--- config.mk ---
export PLATFORM = asap7
export DESIGN_NAME = snes_pad_reader_flat
export DESIGN_NICKNAME = d
export VERILOG_FILES = /design/src/rtl/snes_pad_reader_if.sv /design/src/rtl/snes_pad_reader.sv /design/src/flat_wrapper.sv
export SDC_FILE = /design/constraint.sdc
export NUM_CORES = 1
export LEC_CHECK = 0
export ABC_AREA = 1
export BUFFER_PORTS_ARGS = -buffer_cell BUFx4_ASAP7_75t_R
export CORE_ASPECT_RATIO = 0.8
export CORE_MARGIN = 2
export CORE_UTILIZATION = 61
export CORNER = BC
export DETAILED_ROUTE_END_ITERATION = 6
export MAX_ROUTING_LAYER = M5
export PLACE_DENSITY = 0.94
export SLEW_MARGIN = 20
export SYNTH_ARGS = -nofsm -noshare
export SYNTH_HDL_FRONTEND = slang
export SYNTH_SLANG_ARGS = --single-unit
--- constraint.sdc ---
# times in ps, capacitances in fF
create_clock -name clock -period 280 [get_ports clock]
set_clock_uncertainty 10 [all_clocks]
set_input_delay 56 -clock clock [delete_from_list [all_inputs] [get_ports clock]]
set_output_delay 56 -clock clock [all_outputs]
set_load 1 [all_outputs]
--- src/rtl/snes_pad_reader_if.sv ---
// snes_pad_reader_if
//   Bundle of the SNES pad wires and the decoded button state.
//   master : the reader (drives latch/clock and the decoded outputs,
//            receives serial_data from the pad).
//   slave  : the pad side / button consumers.
// Signals
//   serial_data  pad data, low = pressed, asynchronous to the system clock
//   data_latch   pad latch, active high
//   data_clock   pad clock, idles high
//   buttons[15:0] raw frame, bit i = i-th bit shifted in (active-low)
//   keyinput[9:0] GBA KEYINPUT order (active-low)
//   frame_valid  one-cycle pulse when buttons/keyinput update
//   pad_present  last accepted frame looked like a real pad
//   fsm_state    reader state, for observation only
// Handshake: frame_valid is a pure strobe with no ready; consumers may read
//   buttons/keyinput at any time, frame_valid only marks the cycle they change.
interface snes_pad_reader_if;
  logic        serial_data;
  logic        data_latch;
  logic        data_clock;
  logic [15:0] buttons;
  logic [9:0]  keyinput;
  logic        frame_valid;
  logic        pad_present;
  logic [2:0]  fsm_state;

  modport master (
    input  serial_data,
    output data_latch, data_clock, buttons, keyinput,
           frame_valid, pad_present, fsm_state
  );

  modport slave (
    output serial_data,
    input  data_latch, data_clock, buttons, keyinput,
           frame_valid, pad_present, fsm_state
  );
endinterface

--- src/rtl/snes_pad_reader.sv ---
// snes_pad_reader
//   Polls an SNES controller at a fixed rate, shifts in its 16 serial bits
//   and presents them raw (buttons) and in GBA KEYINPUT order (keyinput).
//   All button outputs are active-low (0 = pressed).
// Parameters
//   TICK_CYCLES  clock cycles per pad half-period
//   POLL_CYCLES  clock cycles between frame starts
// Ports
//   clock   system clock
//   rst_b   asynchronous active-low reset
//   pad     snes_pad_reader_if.master (pad wires and decoded outputs)
// Build option
//   PAD_DEBOUNCE_EN : when defined, outputs only change after two consecutive
//   identical frames that differ from the current buttons value. When not
//   defined, every completed frame updates the outputs and pulses frame_valid.
module snes_pad_reader #(
  parameter int TICK_CYCLES = 600,
  parameter int POLL_CYCLES = 1_666_667
) (
  input  logic              clock,
  input  logic              rst_b,
  snes_pad_reader_if.master pad
);

  generate
    if (TICK_CYCLES < 2 || POLL_CYCLES <= 40 * TICK_CYCLES) begin : g_param_check
      $error("snes_pad_reader: need TICK_CYCLES >= 2 and POLL_CYCLES > 40*TICK_CYCLES");
    end
  endgenerate

  localparam int TW = $clog2(TICK_CYCLES);
  localparam int PW = $clog2(POLL_CYCLES);
  localparam logic [TW-1:0] TICK_LAST = TW'(TICK_CYCLES - 1);
  localparam logic [PW-1:0] POLL_LAST = PW'(POLL_CYCLES - 1);

  typedef enum logic [2:0] {
    S_IDLE   = 3'd0,
    S_LATCH  = 3'd1,
    S_SAMPLE = 3'd2,
    S_CLK_LO = 3'd3,
    S_CLK_HI = 3'd4,
    S_DONE   = 3'd5
  } state_t;

  state_t        state_q;
  logic [1:0]    sync_q;
  logic [PW-1:0] poll_q;
  logic [TW-1:0] tick_q;
  logic          half_q;     // second tick of the latch pulse
  logic [3:0]    bit_q;
  logic [15:0]   shreg_q;
  logic          latch_q;
  logic          clk_q;
  logic [15:0]   buttons_q;
  logic [9:0]    keyinput_q;
  logic          valid_q;
  logic          present_q;
`ifdef PAD_DEBOUNCE_EN
  logic [15:0]   prev_q;
`endif

  logic poll_strobe;
  logic tick_end;

  assign poll_strobe = (poll_q == POLL_LAST);
  assign tick_end    = (tick_q == TICK_LAST);

  // L,R,Down,Up,Left,Right,Start,Sel,B,A from the pad's B,Y,Sel,Start,U,D,L,R,A,X,L,R order
  function automatic logic [9:0] to_keyinput(input logic [15:0] b);
    return {b[10], b[11], b[5], b[4], b[6], b[7], b[3], b[2], b[0], b[8]};
  endfunction

  function automatic logic is_present(input logic [15:0] b);
    return (b[15:12] == 4'hF) && (b[11:0] != 12'hFFF);
  endfunction

  // Two-flop synchroniser; idles released (high) like an unplugged pad.
  always_ff @(posedge clock or negedge rst_b) begin
    if (!rst_b) sync_q <= 2'b11;
    else        sync_q <= {sync_q[0], pad.serial_data};
  end

  // Free-running poll timer; the wrap cycle is the poll strobe.
  always_ff @(posedge clock or negedge rst_b) begin
    if (!rst_b)           poll_q <= '0;
    else if (poll_strobe) poll_q <= '0;
    else                  poll_q <= poll_q + 1'b1;
  end

  always_ff @(posedge clock or negedge rst_b) begin
    if (!rst_b) begin
      state_q    <= S_IDLE;
      tick_q     <= '0;
      half_q     <= 1'b0;
      bit_q      <= 4'd0;
      shreg_q    <= 16'hFFFF;
      latch_q    <= 1'b0;
      clk_q      <= 1'b1;
      buttons_q  <= 16'hFFFF;
      keyinput_q <= 10'h3FF;
      valid_q    <= 1'b0;
      present_q  <= 1'b0;
`ifdef PAD_DEBOUNCE_EN
      prev_q     <= 16'hFFFF;
`endif
    end else begin
      valid_q <= 1'b0;
      case (state_q)
        S_IDLE: begin
          if (poll_strobe) begin
            state_q <= S_LATCH;
            latch_q <= 1'b1;
            tick_q  <= '0;
            half_q  <= 1'b0;
          end
        end
        S_LATCH: begin
          if (tick_end) begin
            tick_q <= '0;
            if (half_q) begin
              state_q <= S_SAMPLE;
              latch_q <= 1'b0;
              bit_q   <= 4'd0;
            end else begin
              half_q <= 1'b1;
            end
          end else begin
            tick_q <= tick_q + 1'b1;
          end
        end
        S_SAMPLE: begin
          shreg_q[bit_q] <= sync_q[1];
          if (bit_q == 4'd15) begin
            state_q <= S_DONE;
          end else begin
            state_q <= S_CLK_LO;
            clk_q   <= 1'b0;
          end
        end
        S_CLK_LO: begin
          if (tick_end) begin
            tick_q  <= '0;
            state_q <= S_CLK_HI;
            clk_q   <= 1'b1;   // pad shifts its next bit out on this edge
          end else begin
            tick_q <= tick_q + 1'b1;
          end
        end
        S_CLK_HI: begin
          // Holding a full tick puts the next sample mid-way through data-valid.
          if (tick_end) begin
            tick_q  <= '0;
            bit_q   <= bit_q + 4'd1;
            state_q <= S_SAMPLE;
          end else begin
            tick_q <= tick_q + 1'b1;
          end
        end
        S_DONE: begin
          state_q <= S_IDLE;
`ifdef PAD_DEBOUNCE_EN
          prev_q <= shreg_q;
          if ((shreg_q == prev_q) && (shreg_q != buttons_q)) begin
            buttons_q  <= shreg_q;
            keyinput_q <= to_keyinput(shreg_q);
            present_q  <= is_present(shreg_q);
            valid_q    <= 1'b1;
          end
`else
          buttons_q  <= shreg_q;
          keyinput_q <= to_keyinput(shreg_q);
          present_q  <= is_present(shreg_q);
          valid_q    <= 1'b1;
`endif
        end
        default: state_q <= S_IDLE;
      endcase
    end
  end

  assign pad.data_latch  = latch_q;
  assign pad.data_clock  = clk_q;
  assign pad.buttons     = buttons_q;
  assign pad.keyinput    = keyinput_q;
  assign pad.frame_valid = valid_q;
  assign pad.pad_present = present_q;
  assign pad.fsm_state   = state_q;

endmodule

--- src/flat_wrapper.sv ---
// flat-port wrapper written by rule: the top's interface ports become plain ports
module snes_pad_reader_flat 
#(
  parameter int TICK_CYCLES = 600,
  parameter int POLL_CYCLES = 1_666_667
)
  (clock, rst_b, pad_serial_data, pad_data_latch, pad_data_clock, pad_buttons, pad_keyinput, pad_frame_valid, pad_pad_present, pad_fsm_state);
  snes_pad_reader_if pad_i ();
  input  logic clock;
  input  logic rst_b;
  input wire logic [$bits(pad_i.serial_data)-1:0] pad_serial_data;
  output wire logic [$bits(pad_i.data_latch)-1:0] pad_data_latch;
  output wire logic [$bits(pad_i.data_clock)-1:0] pad_data_clock;
  output wire logic [$bits(pad_i.buttons)-1:0] pad_buttons;
  output wire logic [$bits(pad_i.keyinput)-1:0] pad_keyinput;
  output wire logic [$bits(pad_i.frame_valid)-1:0] pad_frame_valid;
  output wire logic [$bits(pad_i.pad_present)-1:0] pad_pad_present;
  output wire logic [$bits(pad_i.fsm_state)-1:0] pad_fsm_state;
  assign pad_i.serial_data = pad_serial_data;
  assign pad_data_latch = pad_i.data_latch;
  assign pad_data_clock = pad_i.data_clock;
  assign pad_buttons = pad_i.buttons;
  assign pad_keyinput = pad_i.keyinput;
  assign pad_frame_valid = pad_i.frame_valid;
  assign pad_pad_present = pad_i.pad_present;
  assign pad_fsm_state = pad_i.fsm_state;
  snes_pad_reader #(.TICK_CYCLES(TICK_CYCLES), .POLL_CYCLES(POLL_CYCLES)) u_core (.clock(clock), .rst_b(rst_b), .pad(pad_i));
endmodule
==> impl_metrics.py, run 1 <==
metrics = {
    "power_and_ir_drop": {
        "ir_worst_vdd_uv": 2500,
        "power_mw": 0.517,
        "p_leak_nw": 37.6,
        "power.density_mw_per_mm2": 6970,
    },
    "floorplan": {
        "die_y_microns": 13.2,
        "rows": 33,
        "ios": 36,
        "dieArea_sq_um": 204,
        "die_x_microns": 15.5,
        "initial_core_util_pct": 63.5,
        "core-area_sq_um": 102,
    },
    "placed_design": {
        "place_ws_ps": 39.4,
        "port_buffers": 35,
        "dp_cells": 616,
        "hpwlAfterDp_microns": 849,
        "place.gp.congestion": 0.600,
    },
    "final_layout": {
        "fillers": 478,
        "antennaDiodeCount": 0,
        "nets": 565,
        "final_cell_mix": "DFFASRHQNx1, TIEHIx1, NOR2x1, INVx1, BUFx4",
        "syn_to_final_growth_pct": 15.2,
        "drive_gt1_share_pct": 24.2,
        "stdcell_count": 633,
    },
    "worst_hold_path": {
        "hp-class": "input port to flip-flop",
    },
    "synth": {
        "yosysSeqAreaShare_pct": 45.3,
        "synth_fa_ha_area_share_pct": 0,
        "synthXorXnorAreaFrac_pct": 2.76,
        "synthSimpleGateAreaFrac_pct": 30.7,
        "async_reset_ff_share_pct": 100,
        "synth_compound_area_share_pct": 13.7,
        "synth_comb_area_leader": "simple AND/OR/NAND/NOR gates",
        "synth_cell_types": 38,
        "syn_area_sq_um": 64.4,
        "netlist_instances": 452,
        "synthFlopType": "DFFASRHQNx1",
        "syn_avg_cell_area_sq_um": 0.143,
        "yosys_warnings": 1,
        "ys_seq_elements": 77,
    },
    "setup_path": {
        "path_class": "flip-flop to flip-flop",
        "critPathLaunchType": "flip-flop",
        "max_stage_delay_ps": 63,
        "slowest_stage": "DFFASRHQNx1",
        "crit_chain": "NAND2x2 > NOR2x2 > NAND2x2 > NOR3x2 > OAI21x1 > BUFx3 > NAND2x1 > OAI21x1",
        "cp-end-kind": "flip-flop",
        "cp.arrival_ps": 271,
        "critPathMaxFanout": 10,
        "required_ps": 304,
    },
    "timing": {
        "relSlewSlack_pct": 49.0,
        "rsz0062_at_grt": "no",
        "fmax_mhz": 4050,
        "setup_viol": 0,
        "setup_ws_ps": 33.2,
        "whs_ps": 11.2,
        "worst_slew_pin_slew_ps": 163,
        "fin_crit_ps": 247,
        "period_share_pct": 88.1,
        "report.final.slew_viol_count": 0,
        "hold_violations": 0,
        "tns_ps": 0,
    },
    "route": {
        "vias": 4148,
        "viasPerCell": 6.55,
        "firstDrtPassIters": 4,
        "detail_route.wl_per_cell_microns": 1.74,
        "drt_drc_violations_left": 0,
        "ant_nets": 0,
        "drt_wl_total_microns": 1100,
        "first_iter_violations": 67,
    },
    "clock_network": {
        "cts_made_buffers": 9,
        "cts_tree": "built",
        "h-tree-depth": 3,
        "clock_path_buffers": 2,
        "clock_sinks": 77,
        "root_buffer": "BUFx4",
        "clk_latency_ps": 49,
        "clkTransAtPathRegs_ps": 20,
    },
    "global_routing": {
        "grt_pass1_vias": 3881,
        "track_usage_pct": 8.86,
        "grt_max_degree": 63,
        "gr-total-overflow": 0,
        "grt_pass1_wl_microns": 1860,
    },
    "job": {
        "maxCapViolCount": 0,
    },
    "status": {
        "status": "finished, final reports clean",
    },
}
[state kept, by name (all words and copies together) (netlist names)]
register / flops
u_core.pad.fsm_state: 3
u_core.sync_q: 2
u_core.pad.frame_valid: 1
u_core.half_q: 1
u_core.pad.keyinput: 9
u_core.tick_q: 10
u_core.bit_q: 4
u_core.pad.pad_present: 1
u_core.pad.buttons: 7
u_core.poll_q: 21
u_core.pad.data_clock: 1
u_core.pad.data_latch: 1
u_core.shreg_q: 16
[power by group]
| part | total (mW) | switching, mW | internal [mW] |
|---|---|---|---|
| clock network | 0.266 | 0.170 | 0.0965 |
| logic | 0.0211 | 0.0195 | 0.00161 |
| registers | 0.230 | 0.000161 | 0.230 |
[logic make-up after synthesis]
kind of cell | count (synthesis)
other | 1
buffers and inverters | 83
XOR/XNOR | 11
AO/OA/AOI/OAI | 87
AND/OR/NAND/NOR | 193
flip-flops | 77
[cells in the mapped netlist (6+ instances only)]
| cell | n | share of area, % |
|---|---|---|
| AND2x2 | 17 | 2.3 |
| AND3x1 | 26 | 3.5 |
| AND4x1 | 6 | 0.95 |
| AO21x1 | 42 | 5.7 |
| AOI21x1 | 9 | 1.6 |
| BUFx2 | 14 | 1.6 |
| DFFASRHQNx1 | 77 | 45 |
| INVx1 | 55 | 3.7 |
| NAND2x1 | 39 | 5.3 |
| NAND2x2 | 14 | 3.2 |
| NOR2x1 | 58 | 7.9 |
| NOR3x1 | 6 | 1.5 |
| OA21x2 | 11 | 1.7 |
| OAI21x1 | 21 | 3.8 |
| XOR2x2 | 8 | 2.0 |
[timing repair]
item | in CTS | in global routing
gates resized for setup | 0 | 0
setup buffers | 0 | 0
hold buffers | 1 | 0
hold endpoints to repair | 1 | 0
[through the flow]
| step | instance area (sq um) | utilization [%] |
|---|---|---|
| after global routing | 74.3 | 73.1 |
| after CTS | 74.3 | 73.1 |
| after detailed placement | 72.2 | 71.1 |
| after global placement | 72.2 | 71.1 |
| after floorplan | 67.8 | - |
| final | 74.3 | 73.1 |
[critical path: cells and delay by family, from the launching register on]
family / cells / cell delay (ps)
simple gates: 5 / 72
compound gates: 2 / 54
flops: 1 / 63
buf+inv: 1 / 30
[worst paths after layout]
check | start | end | slack (ps) | cells past startpoint
worst max-delay path | u_core.poll_q[0] | u_core.tick_q[9] | 33 | 8
min in group asynchronous | rst_b | u_core.pad.frame_valid | 18 | 1
max in group asynchronous | rst_b | u_core.poll_q[1] | 166 | 2
worst min-delay path | pad_serial_data | u_core.sync_q[0] | 11 | 2
worst min register to register | u_core.sync_q[0] | u_core.sync_q[1] | 22 | 1
worst max register to register | u_core.poll_q[0] | u_core.tick_q[9] | 33 | 8
[final cells by class]
cell class / instances / area [sq um] / area share [%]
Clock buffer: 9 / 0.919 / 1.24
Clock inverter: 7 / 1.11 / 1.49
Inverter: 64 / 3.13 / 4.22
Multi-Input combinational cell: 291 / 30.4 / 40.9
Sequential cell: 77 / 29.2 / 39.3
Tap cell: 66 / 1.92 / 2.59
Tie cell: 77 / 3.37 / 4.54
Timing Repair Buffer: 42 / 4.23 / 5.69
[per-layer routing]
| metal | up-vias | routed length [microns] | GRT usage (%) |
|---|---|---|---|
| M7 | - | 0 | - |
| M6 | 0 | 0 | - |
| M5 | 0 | 19 | 1.64 |
| M4 | 32 | 113 | 1.88 |
| M3 | 275 | 549 | 13.7 |
| M2 | 2271 | 419 | 15.9 |
| M1 | 1570 | - | - |
Note: power is estimated with default switching activity, not from simulation.
==> inputs of run 2 (changes only) <==
- CORE_ASPECT_RATIO: 0.8 -> default
- PLACE_DENSITY: 0.94 -> 0.78
==> run 2 against run 1 <==
  * Via count shrank 1.6%
  * Critical path type unchanged
  * Highest routed layer unchanged
  * Combinational power grew 2%
  * Utilization shrank 0.60 points
==> impl_metrics.py, run 2 (synthesis gave the netlist of run 1 again) <==
metrics = {
    "timing": {
        "worst_slew_pin_slew_ps": 185,
        "period_share_pct": 82.4,
        "report.final.slew_viol_count": 0,
        "fin_crit_ps": 231,
        "hold_violations": 0,
        "setup_ws_ps": 49.2,
        "relSlewSlack_pct": 42.2,
        "whs_ps": 4.89,
        "fmax_mhz": 4330,
        "rsz0062_at_grt": "no",
        "tns_ps": 0,
        "setup_viol": 0,
    },
    "power_and_ir_drop": {
        "p_leak_nw": 37.2,
        "power_mw": 0.509,
        "ir_worst_vdd_uv": 2840,
        "power.density_mw_per_mm2": 6880,
    },
    "final_layout": {
        "fin_util_pct": 72.5,
        "final_cell_mix": "DFFASRHQNx1, TIEHIx1, NOR2x1, INVx1, AO21x1",
        "stdcell_count": 640,
        "antennaDiodeCount": 0,
        "nets": 565,
        "largest_reg_flops": 21,
        "final_cell_area_sq_um": 74.0,
        "largest_registers": "u_core.poll_q: 21 flops, u_core.shreg_q: 16 flops, u_core.tick_q: 10 flops",
        "drive_gt1_share_pct": 24.0,
        "syn_to_final_growth_pct": 14.8,
        "regMostFlops": "u_core.poll_q",
    },
    "clock_network": {
        "clk_latency_ps": 46,
        "h-tree-depth": 3,
        "clock_path_buffers": 2,
        "cts_made_buffers": 9,
        "cts-hold-fix-buffers": 1,
        "cts_setup_buffers": 0,
        "root_buffer": "BUFx2",
        "cts-resized-gates": 0,
        "cts_tree": "built",
        "clkTransAtPathRegs_ps": 25,
        "clock_sinks": 77,
    },
    "setup_path": {
        "required_ps": 304,
        "cp.arrival_ps": 255,
        "path_class": "flip-flop to flip-flop",
        "critPathMaxFanout": 8,
        "critPathLaunchType": "flip-flop",
        "cp-end-kind": "flip-flop",
    },
    "route": {
        "drt_drc_violations_left": 0,
        "drt_wl_total_microns": 1060,
        "first_iter_violations": 138,
        "ant_nets": 0,
        "vias": 4082,
        "detail_route.wl_per_cell_microns": 1.66,
        "firstDrtPassIters": 4,
        "viasPerCell": 6.38,
    },
    "placed_design": {
        "dp_cells": 624,
        "port_buffers": 35,
        "place_ws_ps": 53.1,
        "placed_area_sq_um": 72.3,
        "hpwlAfterDp_microns": 833,
        "place.gp.congestion": 0.635,
    },
    "floorplan": {
        "core-area_sq_um": 102,
        "die_x_microns": 14.3,
        "rows": 37,
        "ios": 36,
        "dieArea_sq_um": 204,
        "initial_core_util_pct": 63.2,
        "die_y_microns": 14.3,
    },
    "job": {
        "maxCapViolCount": 0,
    },
    "global_routing": {
        "gr-total-overflow": 0,
        "grt_max_degree": 57,
        "track_usage_pct": 8.30,
        "grt_pass1_vias": 3621,
        "grt_pass1_wl_microns": 1740,
    },
    "worst_hold_path": {
        "hp-class": "input port to async pin",
    },
    "status": {
        "status": "finished, final reports clean",
    },
}
## run 2: changes by cell type in the layout (fill, tap and decap cells not counted)
| cell | delta |
|---|---|
| BUFx2 | +11 |
| BUFx4 | -9 |
| BUFx8 | +3 |
| INVx4 | -3 |
| CKINVDCx5p33 | -2 |
| INVx5 | -2 |
| BUFx12 | +1 |
| BUFx3 | +1 |
| BUFx6f | -1 |
## run 2: layout make-up
| cell class | count | area, sq um |
|---|---|---|
| tap | 74 | 2.16 |
| sequential | 77 | 29.2 |
| tie | 77 | 3.37 |
| timing repair buffer | 42 | 4.17 |
| fill | 544 | 28.0 |
| multi-input combinational | 291 | 30.4 |
| clock buffer | 15 | 1.56 |
| inverter | 64 | 3.13 |
## run 2: final timing paths
kind	slack [ps]	endpoint	cells after the start	startpoint
min in group clock	12	u_core.sync_q[0]	2	pad_serial_data
worst min register to register	22	u_core.sync_q[1]	1	u_core.sync_q[0]
worst min-delay path	5	u_core.poll_q[12]	1	rst_b
worst max-delay path	49	u_core.tick_q[6]	8	u_core.poll_q[0]
worst max register to register	49	u_core.tick_q[6]	8	u_core.poll_q[0]
max in group asynchronous	145	u_core.poll_q[0]	2	rst_b
## run 2: layer usage
metal | routed length (microns) | part of all wire (%) | track usage (%) | vias up
M3 | 507 | 48 | 11.9 | 212
M7 | 0 | 0 | - | -
M5 | 28 | 2.6 | 2.23 | 0
M6 | 0 | 0 | - | 0
M4 | 91 | 8.6 | 1.38 | 31
M1 | - | - | - | 1570
M2 | 434 | 41 | 15.8 | 2269
## run 2: power breakdown
part	internal, mW	switching [mW]
Combinational	0.00205	0.0194
Sequential	0.229	0.000160
Clock	0.124	0.134
Total	0.355	0.154
## run 2: worst max-delay path, stage by stage, from the launching register on
cell         delay (ps)
DFFASRHQNx1          63
NAND2x2              19
NOR2x2               12
NAND2x2              13
NOR3x2               17
OAI21x1              31
BUFx3                30
NAND2x2              10
NAND2x2               9
==> inputs of run 3 (changes only) <==
- CORE_UTILIZATION: 61 -> 55
- PLACE_DENSITY: 0.78 -> 0.75
- clock period: 280 -> 200 ps (I/O delays scaled with it)
==> run 3 against run 2 <==
  * Global-route usage is essentially flat
  * Combinational power grew 52%
  * Die area grew 7.8%
  * Critical endpoint unchanged
  * Largest cell class unchanged
==> impl_metrics.py, run 3 (synthesis gave the netlist of run 1 again) <==
metrics = {
    "status": {
        "status": "finished, final reports clean",
    },
    "route": {
        "vias": 4283,
        "ant_nets": 0,
        "first_iter_violations": 99,
        "drt_drc_violations_left": 0,
        "drt_wl_total_microns": 1130,
        "firstDrtPassIters": 3,
        "viasPerCell": 6.11,
        "detail_route.wl_per_cell_microns": 1.61,
    },
    "setup_path": {
        "critPathMaxFanout": 4,
        "cp_top_family": "simple AND/OR/NAND/NOR gates",
        "path_class": "flip-flop to flip-flop",
        "worst-path-buf-inv": 2,
        "critPathLaunchType": "flip-flop",
        "slowest_stage": "DFFASRHQNx1",
        "cp.arrival_ps": 223,
        "crit_chain": "INVx5 > NAND2x2 > NOR2x2 > NAND2x2 > NOR3x2 > OAI21x1 > BUFx3 > NAND2x2 > NAND2x2",
        "max_stage_delay_ps": 55,
        "required_ps": 224,
        "rrSetupSlack_ps": 0.8,
        "cp-end-kind": "flip-flop",
        "crit_top_cell": "NAND2x2",
    },
    "clock_network": {
        "clkTransAtPathRegs_ps": 19,
        "cts_made_buffers": 9,
        "h-tree-depth": 3,
        "clock_path_buffers": 2,
        "clk_latency_ps": 48,
        "clock_sinks": 77,
        "root_buffer": "BUFx4",
        "cts_tree": "built",
    },
    "power_and_ir_drop": {
        "power.density_mw_per_mm2": 8690,
        "p_clk_share_pct": 48.9,
        "pwr-share-comb_pct": 4.7,
        "p_leak_nw": 46.3,
        "p_switching_mw": 0.237,
        "power_frac_seq_pct": 46.4,
        "ir_worst_vdd_uv": 4200,
        "p_sw_share_pct": 34.2,
        "internal-power_mw": 0.457,
    },
    "timing": {
        "relSlewSlack_pct": 75.1,
        "period_share_pct": 99.6,
        "report.final.slew_viol_count": 0,
        "hold_violations": 0,
        "whs_ps": 4.00,
        "setup_ws_ps": 0.847,
        "fmax_mhz": 5020,
        "fin_crit_ps": 199,
        "setup_viol": 0,
        "rsz0062_at_grt": "yes",
        "worst_slew_pin_slew_ps": 79.6,
    },
    "floorplan": {
        "ios": 36,
        "die_x_microns": 14.8,
        "die_y_microns": 14.8,
        "dieArea_sq_um": 220,
        "rows": 39,
        "core-area_sq_um": 113,
        "initial_core_util_pct": 57.0,
    },
    "placed_design": {
        "port_buffers": 35,
        "place.gp.congestion": 0.600,
        "dp_cells": 670,
        "hpwlAfterDp_microns": 881,
        "placed_area_sq_um": 76.5,
        "place_ws_ps": -3.76,
    },
    "final_layout": {
        "largest_registers": "u_core.poll_q: 21 flops, u_core.shreg_q: 16 flops, u_core.tick_q: 10 flops",
        "syn_to_final_growth_pct": 24.0,
        "antennaDiodeCount": 0,
        "final_cell_area_sq_um": 79.9,
        "final_cell_mix": "DFFASRHQNx1, TIEHIx1, NOR2x1, INVx1, BUFx3",
        "largest_reg_flops": 21,
        "nets": 622,
        "stdcell_count": 701,
        "fin_util_pct": 70.6,
        "regMostFlops": "u_core.poll_q",
        "drive_gt1_share_pct": 32.4,
    },
    "worst_hold_path": {
        "hp-class": "input port to async pin",
    },
    "global_routing": {
        "gr-total-overflow": 0,
        "grt_pass1_wl_microns": 1890,
        "grt_max_degree": 34,
        "track_usage_pct": 8.30,
        "grt_pass1_vias": 3997,
    },
    "job": {
        "maxCapViolCount": 0,
    },
}
## run 3: cell type report
class,instances,area (sq um)
tap,78,2.27
tie,77,3.37
timing repair buffer,99,9.65
inverter,64,3.15
clock inverter,5,0.437
fill,624,33.2
clock buffer,10,0.991
sequential,77,29.2
multi-input combinational,291,30.9
## run 3: final timing paths
| check | startpoint | depth (start not counted) | to |
|---|---|---|---|
| hold / removal | rst_b | 2 | u_core.pad.pad_present |
| min in group clock | pad_serial_data | 3 | u_core.sync_q[0] |
| max in group asynchronous | rst_b | 3 | u_core.sync_q[0] |
| setup / recovery | u_core.poll_q[9] | 9 | u_core.tick_q[6] |
| hold reg to reg | u_core.sync_q[0] | 1 | u_core.sync_q[1] |
| setup reg to reg | u_core.poll_q[9] | 9 | u_core.tick_q[6] |
## run 3: timing repair
item / 4_1_cts / 5_1_grt
endpoints found under the hold margin: 21 / 0
setup buffers: 6 / 6
cloned: 1 / 0
setup endpoints to repair: 11 / 25
resized for setup: 3 / 9
pin swaps: 4 / 8
hold buffers: 3 / 0
## run 3: routing by layer
metal  share of wire, %  vias up  wire length (microns)  global-route usage, %
M5                  2.4        0                     27                   1.96
M7                    0        -                      0                      -
M1                    -     1683                      -                      -
M6                    0        0                      0                      -
M4                  7.2       27                     81                   1.43
M2                   41     2365                    466                   15.6
M3                   49      208                    551                   12.2
## run 3: per-stage QoR
| stage | power [mW] | TNS, ps |
|---|---|---|
| after CTS | 0.700 | 0 |
| final | 0.695 | 0 |
| after detailed placement | 0.364 | -7.32 |
| after floorplan | 0.346 | -24.2 |
| after global placement | 0.363 | -1.47 |
| after global routing | 0.721 | -47.6 |
## run 3: power groups by stage
stage	logic (mW)	clock network [mW]	registers (mW)
2_1_floorplan	0.0135	0	0.333
3_3_place_gp	0.0308	0	0.333
3_5_place_dp	0.0310	0	0.333
4_1_cts	0.0323	0.346	0.323
5_1_grt	0.0356	0.364	0.322
6_report	0.0326	0.340	0.322
## run 3: worst register-to-register path, stage by stage, from the launching register on
cell	delay [ps]
DFFASRHQNx1	55
INVx5	10
NAND2x2	10
NOR2x2	10
NAND2x2	13
NOR3x2	13
OAI21x1	25
BUFx3	24
NAND2x2	9
NAND2x2	7
